`src/rtl/fp16div_if.sv`:
```
// Valid/ready operand and result handshake bundle for the fp16 divider.
interface fp16div_if;
    logic [15:0] a;
    logic [15:0] b;
    logic        in_valid;
    logic        in_ready;
    logic [15:0] x;
    logic        out_valid;
    logic        out_ready;

    modport slave (
        input  a, b, in_valid, out_ready,
        output in_ready, x, out_valid
    );

    modport master (
        output a, b, in_valid, out_ready,
        input  in_ready, x, out_valid
    );
endinterface

```
`src/rtl/fp16div.sv`:
```
// Sequential fp16 divider: restoring radix-2 significand division, one quotient bit per cycle, round-to-nearest-even.
// Optional IEEE special-case handling (NaN/inf/zero, overflow/underflow) is enabled by defining FP16DIV_SPECIAL_EN.
module fp16div (
    input  logic         clk,
    input  logic         rst,
    fp16div_if.slave     bus
);

`ifdef FP16DIV_SPECIAL_EN
    localparam int EW = 7;
`else
    localparam int EW = 5;
`endif

    typedef enum logic [1:0] {
        S_IDLE   = 2'd0,
        S_DIVIDE = 2'd1,
        S_ROUND  = 2'd2,
        S_DONE   = 2'd3
    } state_t;

    state_t        r_state;
    state_t        w_state_nx;

    logic          r_sign;
    logic [4:0]    r_ea;
    logic [4:0]    r_eb;
    logic [10:0]   r_mb;
    logic [11:0]   r_rem;
    logic [12:0]   r_q;
    logic [3:0]    r_cnt;
    logic [15:0]   r_x;
    logic          r_out_valid;

    logic          w_rem_ge;
    logic [11:0]   w_rem_diff;

    logic [EW-1:0] w_e_base;
    logic [EW-1:0] w_e_norm;
    logic [EW-1:0] w_e_fin;
    logic [9:0]    w_mant_tr;
    logic [9:0]    w_mant_fin;
    logic [10:0]   w_mant_inc;
    logic          w_g;
    logic          w_s;
    logic          w_rnd_up;
    logic [15:0]   w_x_round;

`ifdef FP16DIV_SPECIAL_EN
    logic          r_a_nan;
    logic          r_a_inf;
    logic          r_a_zero;
    logic          r_b_nan;
    logic          r_b_inf;
    logic          r_b_zero;

    // Subnormals (exp = 0) are classified as zero.
    function automatic logic f_is_nan(input logic [15:0] v);
        f_is_nan = (v[14:10] == 5'h1F) && (v[9:0] != 10'h000);
    endfunction

    function automatic logic f_is_inf(input logic [15:0] v);
        f_is_inf = (v[14:10] == 5'h1F) && (v[9:0] == 10'h000);
    endfunction

    function automatic logic f_is_zero(input logic [15:0] v);
        f_is_zero = (v[14:10] == 5'h00);
    endfunction
`endif

    assign w_rem_ge   = (r_rem >= {1'b0, r_mb});
    assign w_rem_diff = r_rem - {1'b0, r_mb};

    assign bus.in_ready  = (r_state == S_IDLE);
    assign bus.x         = r_x;
    assign bus.out_valid = r_out_valid;

    // State register.
    always_ff @(posedge clk or negedge rst) begin
        if (!rst) begin
            r_state <= S_IDLE;
        end else begin
            r_state <= w_state_nx;
        end
    end

    // Next-state logic.
    always_comb begin
        w_state_nx = r_state;
        case (r_state)
            S_IDLE: begin
                if (bus.in_valid) begin
                    w_state_nx = S_DIVIDE;
                end else begin
                    w_state_nx = S_IDLE;
                end
            end
            S_DIVIDE: begin
                if (r_cnt == 4'd12) begin
                    w_state_nx = S_ROUND;
                end else begin
                    w_state_nx = S_DIVIDE;
                end
            end
            S_ROUND: begin
                w_state_nx = S_DONE;
            end
            S_DONE: begin
                if (bus.out_ready) begin
                    w_state_nx = S_IDLE;
                end else begin
                    w_state_nx = S_DONE;
                end
            end
            default: begin
                w_state_nx = S_IDLE;
            end
        endcase
    end

    // Normalisation and round-to-nearest-even of the finished quotient.
    always_comb begin
        w_e_base   = EW'(r_ea) - EW'(r_eb) + EW'(15);
        w_e_norm   = w_e_base;
        w_mant_tr  = 10'h000;
        w_g        = 1'b0;
        w_s        = 1'b0;
        if (r_q[12]) begin
            w_mant_tr = r_q[11:2];
            w_g       = r_q[1];
            w_s       = r_q[0] | (r_rem != 12'h000);
            w_e_norm  = w_e_base;
        end else begin
            w_mant_tr = r_q[10:1];
            w_g       = r_q[0];
            w_s       = (r_rem != 12'h000);
            w_e_norm  = w_e_base - EW'(1);
        end
        w_rnd_up   = w_g & (w_s | w_mant_tr[0]);
        w_mant_inc = {1'b0, w_mant_tr} + {10'h000, w_rnd_up};
        // A carry out leaves the low ten bits at zero, which is the renormalised mantissa.
        w_mant_fin = w_mant_inc[9:0];
        if (w_mant_inc[10]) begin
            w_e_fin = w_e_norm + EW'(1);
        end else begin
            w_e_fin = w_e_norm;
        end
    end

    // Result selection, with special cases in priority order when enabled.
    always_comb begin
        w_x_round = {r_sign, w_e_fin[4:0], w_mant_fin};
`ifdef FP16DIV_SPECIAL_EN
        if (r_a_nan || r_b_nan || (r_a_zero && r_b_zero) || (r_a_inf && r_b_inf)) begin
            w_x_round = 16'h7E00;
        end else if (r_a_inf || r_b_zero) begin
            w_x_round = {r_sign, 5'h1F, 10'h000};
        end else if (r_a_zero || r_b_inf) begin
            w_x_round = {r_sign, 15'h0000};
        end else if ($signed(w_e_fin) >= 7'sd31) begin
            w_x_round = {r_sign, 5'h1F, 10'h000};
        end else if ($signed(w_e_fin) <= 7'sd0) begin
            w_x_round = {r_sign, 15'h0000};
        end else begin
            w_x_round = {r_sign, w_e_fin[4:0], w_mant_fin};
        end
`endif
    end

    // Operand capture, restoring division iterations and result register.
    always_ff @(posedge clk or negedge rst) begin
        if (!rst) begin
            r_sign      <= 1'b0;
            r_ea        <= 5'h00;
            r_eb        <= 5'h00;
            r_mb        <= 11'h000;
            r_rem       <= 12'h000;
            r_q         <= 13'h0000;
            r_cnt       <= 4'd0;
            r_x         <= 16'h0000;
            r_out_valid <= 1'b0;
`ifdef FP16DIV_SPECIAL_EN
            r_a_nan     <= 1'b0;
            r_a_inf     <= 1'b0;
            r_a_zero    <= 1'b0;
            r_b_nan     <= 1'b0;
            r_b_inf     <= 1'b0;
            r_b_zero    <= 1'b0;
`endif
        end else begin
            case (r_state)
                S_IDLE: begin
                    if (bus.in_valid) begin
                        r_sign   <= bus.a[15] ^ bus.b[15];
                        r_ea     <= bus.a[14:10];
                        r_eb     <= bus.b[14:10];
                        r_mb     <= {1'b1, bus.b[9:0]};
                        r_rem    <= {2'b01, bus.a[9:0]};
                        r_q      <= 13'h0000;
                        r_cnt    <= 4'd0;
`ifdef FP16DIV_SPECIAL_EN
                        r_a_nan  <= f_is_nan(bus.a);
                        r_a_inf  <= f_is_inf(bus.a);
                        r_a_zero <= f_is_zero(bus.a);
                        r_b_nan  <= f_is_nan(bus.b);
                        r_b_inf  <= f_is_inf(bus.b);
                        r_b_zero <= f_is_zero(bus.b);
`endif
                    end
                end
                S_DIVIDE: begin
                    // rem stays below 2*mb, so the shifted value always fits 12 bits.
                    if (w_rem_ge) begin
                        r_rem <= w_rem_diff << 1;
                        r_q   <= {r_q[11:0], 1'b1};
                    end else begin
                        r_rem <= r_rem << 1;
                        r_q   <= {r_q[11:0], 1'b0};
                    end
                    r_cnt <= r_cnt + 4'd1;
                end
                S_ROUND: begin
                    r_x         <= w_x_round;
                    r_out_valid <= 1'b1;
                end
                S_DONE: begin
                    if (bus.out_ready) begin
                        r_out_valid <= 1'b0;
                    end
                end
                default: begin
                    r_out_valid <= 1'b0;
                end
            endcase
        end
    end

endmodule

```
`src/flat_wrapper.sv`:
```
// flat-port wrapper written by rule: the top's interface ports become plain ports
module fp16div_flat 
  (clk, rst, bus_a, bus_b, bus_in_valid, bus_out_ready, bus_in_ready, bus_x, bus_out_valid);
  fp16div_if bus_i ();
  input  logic clk;
  input  logic rst;
  input wire logic [$bits(bus_i.a)-1:0] bus_a;
  input wire logic [$bits(bus_i.b)-1:0] bus_b;
  input wire logic [$bits(bus_i.in_valid)-1:0] bus_in_valid;
  input wire logic [$bits(bus_i.out_ready)-1:0] bus_out_ready;
  output wire logic [$bits(bus_i.in_ready)-1:0] bus_in_ready;
  output wire logic [$bits(bus_i.x)-1:0] bus_x;
  output wire logic [$bits(bus_i.out_valid)-1:0] bus_out_valid;
  assign bus_i.a = bus_a;
  assign bus_i.b = bus_b;
  assign bus_i.in_valid = bus_in_valid;
  assign bus_i.out_ready = bus_out_ready;
  assign bus_in_ready = bus_i.in_ready;
  assign bus_x = bus_i.x;
  assign bus_out_valid = bus_i.out_valid;
  fp16div u_core (.clk(clk), .rst(rst), .bus(bus_i));
endmodule
```
`config.mk`:
```
export PLATFORM = ihp-sg13g2
export DESIGN_NAME = fp16div_flat
export DESIGN_NICKNAME = d
export VERILOG_FILES = /design/src/rtl/fp16div_if.sv /design/src/rtl/fp16div.sv /design/src/flat_wrapper.sv
export SDC_FILE = /design/constraint.sdc
export NUM_CORES = 1
export LEC_CHECK = 0
export BUFFER_PORTS_ARGS = -buffer_cell sg13g2_buf_4
export CAP_MARGIN = 20
export CORE_MARGIN = 22
export CORE_UTILIZATION = 55
export DETAILED_ROUTE_END_ITERATION = 12
export HOLD_SLACK_MARGIN = 0.05
export PLACE_DENSITY = 0.77
export SYNTH_ARGS = -nofsm -noshare
export SYNTH_HDL_FRONTEND = slang
export SYNTH_SLANG_ARGS = --single-unit
```
`constraint.sdc`:
```
create_clock -name clk -period 5.5 [get_ports clk]
set_clock_uncertainty 0.05 [all_clocks]
set_input_delay 0.275 -clock clk [delete_from_list [all_inputs] [get_ports clk]]
set_output_delay 0.275 -clock clk [all_outputs]
set_load 0.1 [all_outputs]
```
; Yosys cells after proc, flatten, opt, wreduce, memory -nomap -nowiden
; Index checks and enable logic that the tools add are counted.
[totals]
elab_cells = 54
ff_bits = 70
in_bits = 36
[classes]
addsub = 7
n_bitwise = 4
muxes = 19
n_reduce_logical = 7
order_cmp = 1
eq_ne = 6
[ops]
columns = operator, count
row1 = case mux 13 bit (2 select lines), 1
row2 = two-way mux 12 bit, 2
row3 = case mux 12 bit (2 select lines), 1
row4 = two-way mux 13 bit, 1
row5 = >= comparator 12 x 11 -> 1 bit, 1
row6 = nonzero test 12 bit, 1
row7 = adder 10 x 1 -> 11 bit, 1
row8 = subtractor 11 bit, 1
row9 = two-way mux 10 bit, 1
row10 = two-way mux 5 bit, 2
row11 = case mux 2 bit (4 select lines), 1
row12 = case mux 4 bit (2 select lines), 1
row13 = AND reduction 2 bit, 3
row14 = adder 5 x 1 -> 5 bit (second input constant), 1
row15 = adder 5 x 4 -> 5 bit (second input constant), 1
row16 = two-way mux 1 bit, 5
row17 = subtractor 5 x 1 -> 5 bit (second input constant), 1
row18 = subtractor 5 bit, 1
row19 = adder 4 x 1 -> 4 bit (second input constant), 1
row20 = equality test 2 bit (second input constant), 2
row21 = equality test 4 bit (second input constant), 1
row22 = two-way mux 2 bit, 2
row23 = two-way mux 4 bit, 1
row24 = != test 2 bit (second input constant), 2
row25 = other kinds (7), 9

; Depth between registers and ports, before layout
[depth]
word_depth = 7
depth_mapped = 13
ltp_nobuf = 9

; Least setup slack after synthesis
; Ideal clock, no wire load.
[synth_path]
kind = register to register
start = reg u_core.r_mb[1]
end = reg u_core.r_rem[7]
setup_ps = 120
arrival_ps = 1596
required_time_ps = 5330
slack_ps = 3734
n_path_buf = 3
path_stages_with_launch = 13
path_cell_list = dfrbpq_1 > buf_8 > nor2b_1 > a221oi_1 > nand4_1 > a21oi_2 > a21oi_1 > or4_1 > buf_4 > a21o_1 > buf_4 > or4_1 > nand4_1
[synth_via]
elab_chain_cells = 3
word_cells_on_any_way = 4
cone_classes = 1 x add/sub / 1 x order compare / 2 x mux
[synth_lines]
columns = item, line
row1 = start: declaration, fp16div.sv:28  ; logic [10:0] r_mb;
row2 = start signal: assignment, fp16div.sv:197  ; r_mb <= {1'b1, bus.b[9:0]};
row3 = subtractor 11 bit or >= comparator 12 x 11 -> 1 bit (tied branches), "fp16div.sv:72, fp16div.sv:71"
row4 = two-way mux 12 bit *, fp16div.sv:213  ; if (w_rem_ge) begin
row5 = case mux 12 bit (2 select lines) *, fp16div.sv:191  ; case (r_state)
row6 = end signal: assignment, fp16div.sv:198  ; r_rem <= {2'b01, bus.a[9:0]};
row7 = end signal: assignment, fp16div.sv:214  ; r_rem <= w_rem_diff << 1;
row8 = end signal: assignment, fp16div.sv:217  ; r_rem <= r_rem << 1;
row9 = end: declaration, fp16div.sv:29  ; logic [11:0] r_rem;
; Every way passes the cells marked *; elsewhere a longest branch is shown, timed or not.
; A chain may end at the register's enable or synchronous reset.

; Worst setup path in the final report
[layout_path]
start = reg u_core.r_q[12]
end = reg u_core.r_x[14] (netlist: u_core.bus.x[14])
[layout_via]
elab_chain_cells = 5
word_cells_on_any_way = 9
cone_classes = 2 x add/sub / 5 x mux / 2 x bitwise
[layout_lines]
columns = item, line
row1 = start: declaration, fp16div.sv:30  ; logic [12:0] r_q;
row2 = start signal: assignment, fp16div.sv:215  ; r_q <= {r_q[11:0], 1'b1};
row3 = start signal: assignment, fp16div.sv:218  ; r_q <= {r_q[11:0], 1'b0};
row4 = two-way mux 1 bit or two-way mux 10 bit (tied branches), fp16div.sv:128  ; if (r_q[12]) begin
row5 = OR 1 bit, fp16div.sv:139  ; w_rnd_up = w_g & (w_s | w_mant_tr[0]);
row6 = bitwise AND 1 bit, fp16div.sv:139
row7 = adder 10 x 1 -> 11 bit, fp16div.sv:140  ; w_mant_inc = {1'b0, w_mant_tr} + {10'h000, w_rnd_up};
row8 = two-way mux 5 bit *, fp16div.sv:143  ; if (w_mant_inc[10]) begin
row9 = end signal: assignment, fp16div.sv:223  ; r_x <= w_x_round;
row10 = end: declaration, fp16div.sv:32  ; logic [15:0] r_x;
; Marked as above.

==> metrics.txt <==
Nets roughly 620; Gate Count Post-Synth between 500 and 600; Final Wtd Congestion about 0.49; Pwr Total between 2 and 3 mW; failing checks fanout limit; CTS Buf Count 17; Clock Sinks 70; Setup crit start u_core.r_q[12]; Core Region between 10000 and 15000 µm²; DR DRC count 0; R2R depth 12; Vias 3785; Syn Nets 550; final cell count without fillers around 590; Post-CTS Resized 0; root buf cell buf_4; delay-heaviest family, CP simple AND/OR/NAND/NOR gates; # Taps 0; CP max stage cell and4_1; mapped cell area 7950 µm²; Max Buffers Root-to-Sink 2; Initial Utilization a little under three fifths; crit-path cells buf_1, buf_1, mux2_1, and4_1, and2_1, and4_1, buf_1, and3_1, a21o_1, nand4_1, xnor2_1, o21ai_1; Tightest Pin Transition just under 0.4 ns; Seq/Total Area, Yosys between 40% and 50%; top layer in use Metal5; ys flop type dfrbpq_1; setup violators final 0; row count 31; largest net degree at the start of global routing 17; routed length on Metal4 approximately 640 µm; # diodes 0; area grow syn2layout 14.2%; Die Y around 160 µm; drt total wl around 14 mm; drt first pass iters 4; vias in the first global route between 3000 and 4000; crit path max fanout 8; Yosys cell types 31; Max stage delay on crit path 0.22 ns; first-pass GRT wire length 22.6 mm; final hold viol count 0; CP endpoint kind register; I/O Buffers 53; Die X roughly 160 µm; routed wire length per instance around 24 µm; Fmax 456 MHz; Avg Cell Area, Syn around 15 µm²; Ports 54; Post-Place Cells ~560; CP Buf/Inv Count 3; Worst EP arrival between 2 and 2.5 ns; worst flop-to-flop path endpoint u_core.bus.x[14]; Lkg Pwr approximately 370 nW; worst path required time 5.66 ns; max cap viols 0; DR iter-0 viols 350; HP Class in2reg; Final Critical Period 2.19 ns; Crit Path Class reg2reg; die area 27000 µm²; Routed Metal2 length just under 8 mm; Slew HR between 80 and 90%; Seq cells post-synth 70; yosys warns 1; pwr/cell area a little under 300 nW/µm²; max-fanout violation count 1; fraction of layout cells with a size suffix above 1 between 10% and 20%; Max VDD drop 3.78 mV; final setup TNS 0 ns; grt ovf 0; unrepaired setup endpoints after global routing false; Final Max Slew Viols 0; antenna violations before repair 0; FILL cells 695; vias per cell between 6 and 7; CTS tree built; CTS clk-pin slew, worst paths 0.03 ns; Post-DRT Antenna Nets 0; Worst Setup Start Kind register; Worst-Skew Late Latency between 0.3 and 0.4 ns; Hold Crit Depth 3; Register-to-Register Setup Slack 3.31 ns; Tot GR Track Use between 7 and 8%; crit-path most repeated cell buf_1; hold endpoint u_core.r_rem[0]; Max H-tree Level 4; part of the cycle the worst path needs ~40%; Metal3 WL 5.71 mm; FF-to-FF Start u_core.r_q[12]; status finished, violations left; Hold Path Origin bus_a[0]; DP Wirelength between 10 and 15 mm
## kinds of logic after synthesis
family                 Yosys count  share of synthesized area, %
multiplexers                    30                          6.85
flip-flops                      70                          43.2
AND/OR/NAND/NOR                183                          21.1
buffers and inverters           86                          7.97
AO/OA/AOI/OAI                  115                          15.4
XOR/XNOR                        30                          5.48
## worst register-to-register path, stage by stage (launching register included)
cell and delay, ns:
dfrbpq_1 0.19, buf_1 0.16, buf_1 0.19, mux2_1 0.16, and4_1 0.20, and2_1 0.17
and4_1 0.22, buf_1 0.17, and3_1 0.15, a21o_1 0.07, nand4_1 0.13, xnor2_1 0.12
o21ai_1 0.08
## cell usage in the layout, fill, tap and decap left out, drive strengths merged
cell and n:
xnor2 25, and3 5, and4 6, nand2 43
nor2 25, or4 5, nor4 10, nor3 15
and2 10, nand3b 5, a22oi 23, nand2b 15
a21oi 22, inv 48, o21ai 41, buf 108
a21o 15, xor2 5, nand4 8, dfrbpq 70
or2 3, dlygate4sd3 4, or3 2, mux2 30
a221oi 14, nor2b 21, nand3 10
## cells in the mapped netlist, types with 6 or more instances
library cell / number / area (µm²)
nor4_1: 10 / 109
dfrbpq_1: 70 / 3430
and2_1: 10 / 90.7
buf_2: 9 / 81.6
xnor2_1: 25 / 363
nor2_1: 25 / 181
a22oi_1: 23 / 250
mux2_1: 30 / 544
o21ai_1: 41 / 372
nand4_1: 8 / 87.1
nor2b_1: 21 / 191
a21o_1: 15 / 191
nand2_1: 42 / 305
a21oi_1: 20 / 181
buf_1: 33 / 240
inv_1: 38 / 207
and4_1: 6 / 87.1
nand2b_1: 15 / 136
nor3_1: 15 / 136
nand3_1: 10 / 90.7
a221oi_1: 14 / 203
## worst max-delay path by stage
stage | to | slack [ns] | depth (start not counted)
CTS | u_core.bus.x[14] | 3.33 | 12
floorplan | u_core.r_rem[7] | 3.73 | 12
global route | u_core.bus.x[14] | 3.15 | 12
detailed placement | u_core.bus.x[14] | 3.35 | 12
global placement | u_core.bus.x[14] | 3.41 | 12
finish | u_core.bus.x[14] | 3.31 | 12
## sequential cells by signal, indices dropped and copies added, names as in the netlist, 2 cells and up
signal	cells
u_core.r_cnt	4
u_core.r_rem	12
u_core.bus.x	16
u_core.r_ea	5
u_core.r_eb	5
u_core.r_mb	11
u_core.r_state	2
u_core.r_q	13
## cell type report
| class | count | area (µm²) | area share (%) |
|---|---|---|---|
| Clock buffer | 17 | 392 | 4.32 |
| Clock inverter | 10 | 54.4 | 0.600 |
| Inverter | 38 | 207 | 2.28 |
| Sequential cell | 70 | 3430 | 37.8 |
| Timing Repair Buffer | 95 | 1110 | 12.2 |
| Multi-Input combinational cell | 358 | 3880 | 42.8 |
## routing by layer
layer   up-vias  global-route usage (%)
Metal1     1971                       -
Metal2     1656                    20.2
Metal3      152                    10.3
Metal4        6                  0.0690
Metal5        -                       0
## stage by stage
stage	worst slack, ns	instance area [µm²]	hold WS, ns	utilization, %
floorplan	3.73	7950	0.231	-
global placement	3.41	8560	0.223	60.9
detailed placement	3.35	8560	0.228	60.9
CTS	3.33	9080	0.0631	64.5
global route	3.15	9080	0.0535	64.5
finish	3.31	9080	0.0739	64.5
## power breakdown
part / internal, mW / switching, mW / total (mW)
combinational: 0.508 / 0.659 / 1.17
sequential: 0.993 / 0.155 / 1.15
clock: 0.224 / 0.143 / 0.367
## repair_timing
action	4_1_cts	5_1_grt
setup buffers	0	0
hold endpoints to repair	4	0
hold buffers	4	0
(Power assumes the default switching activity.)
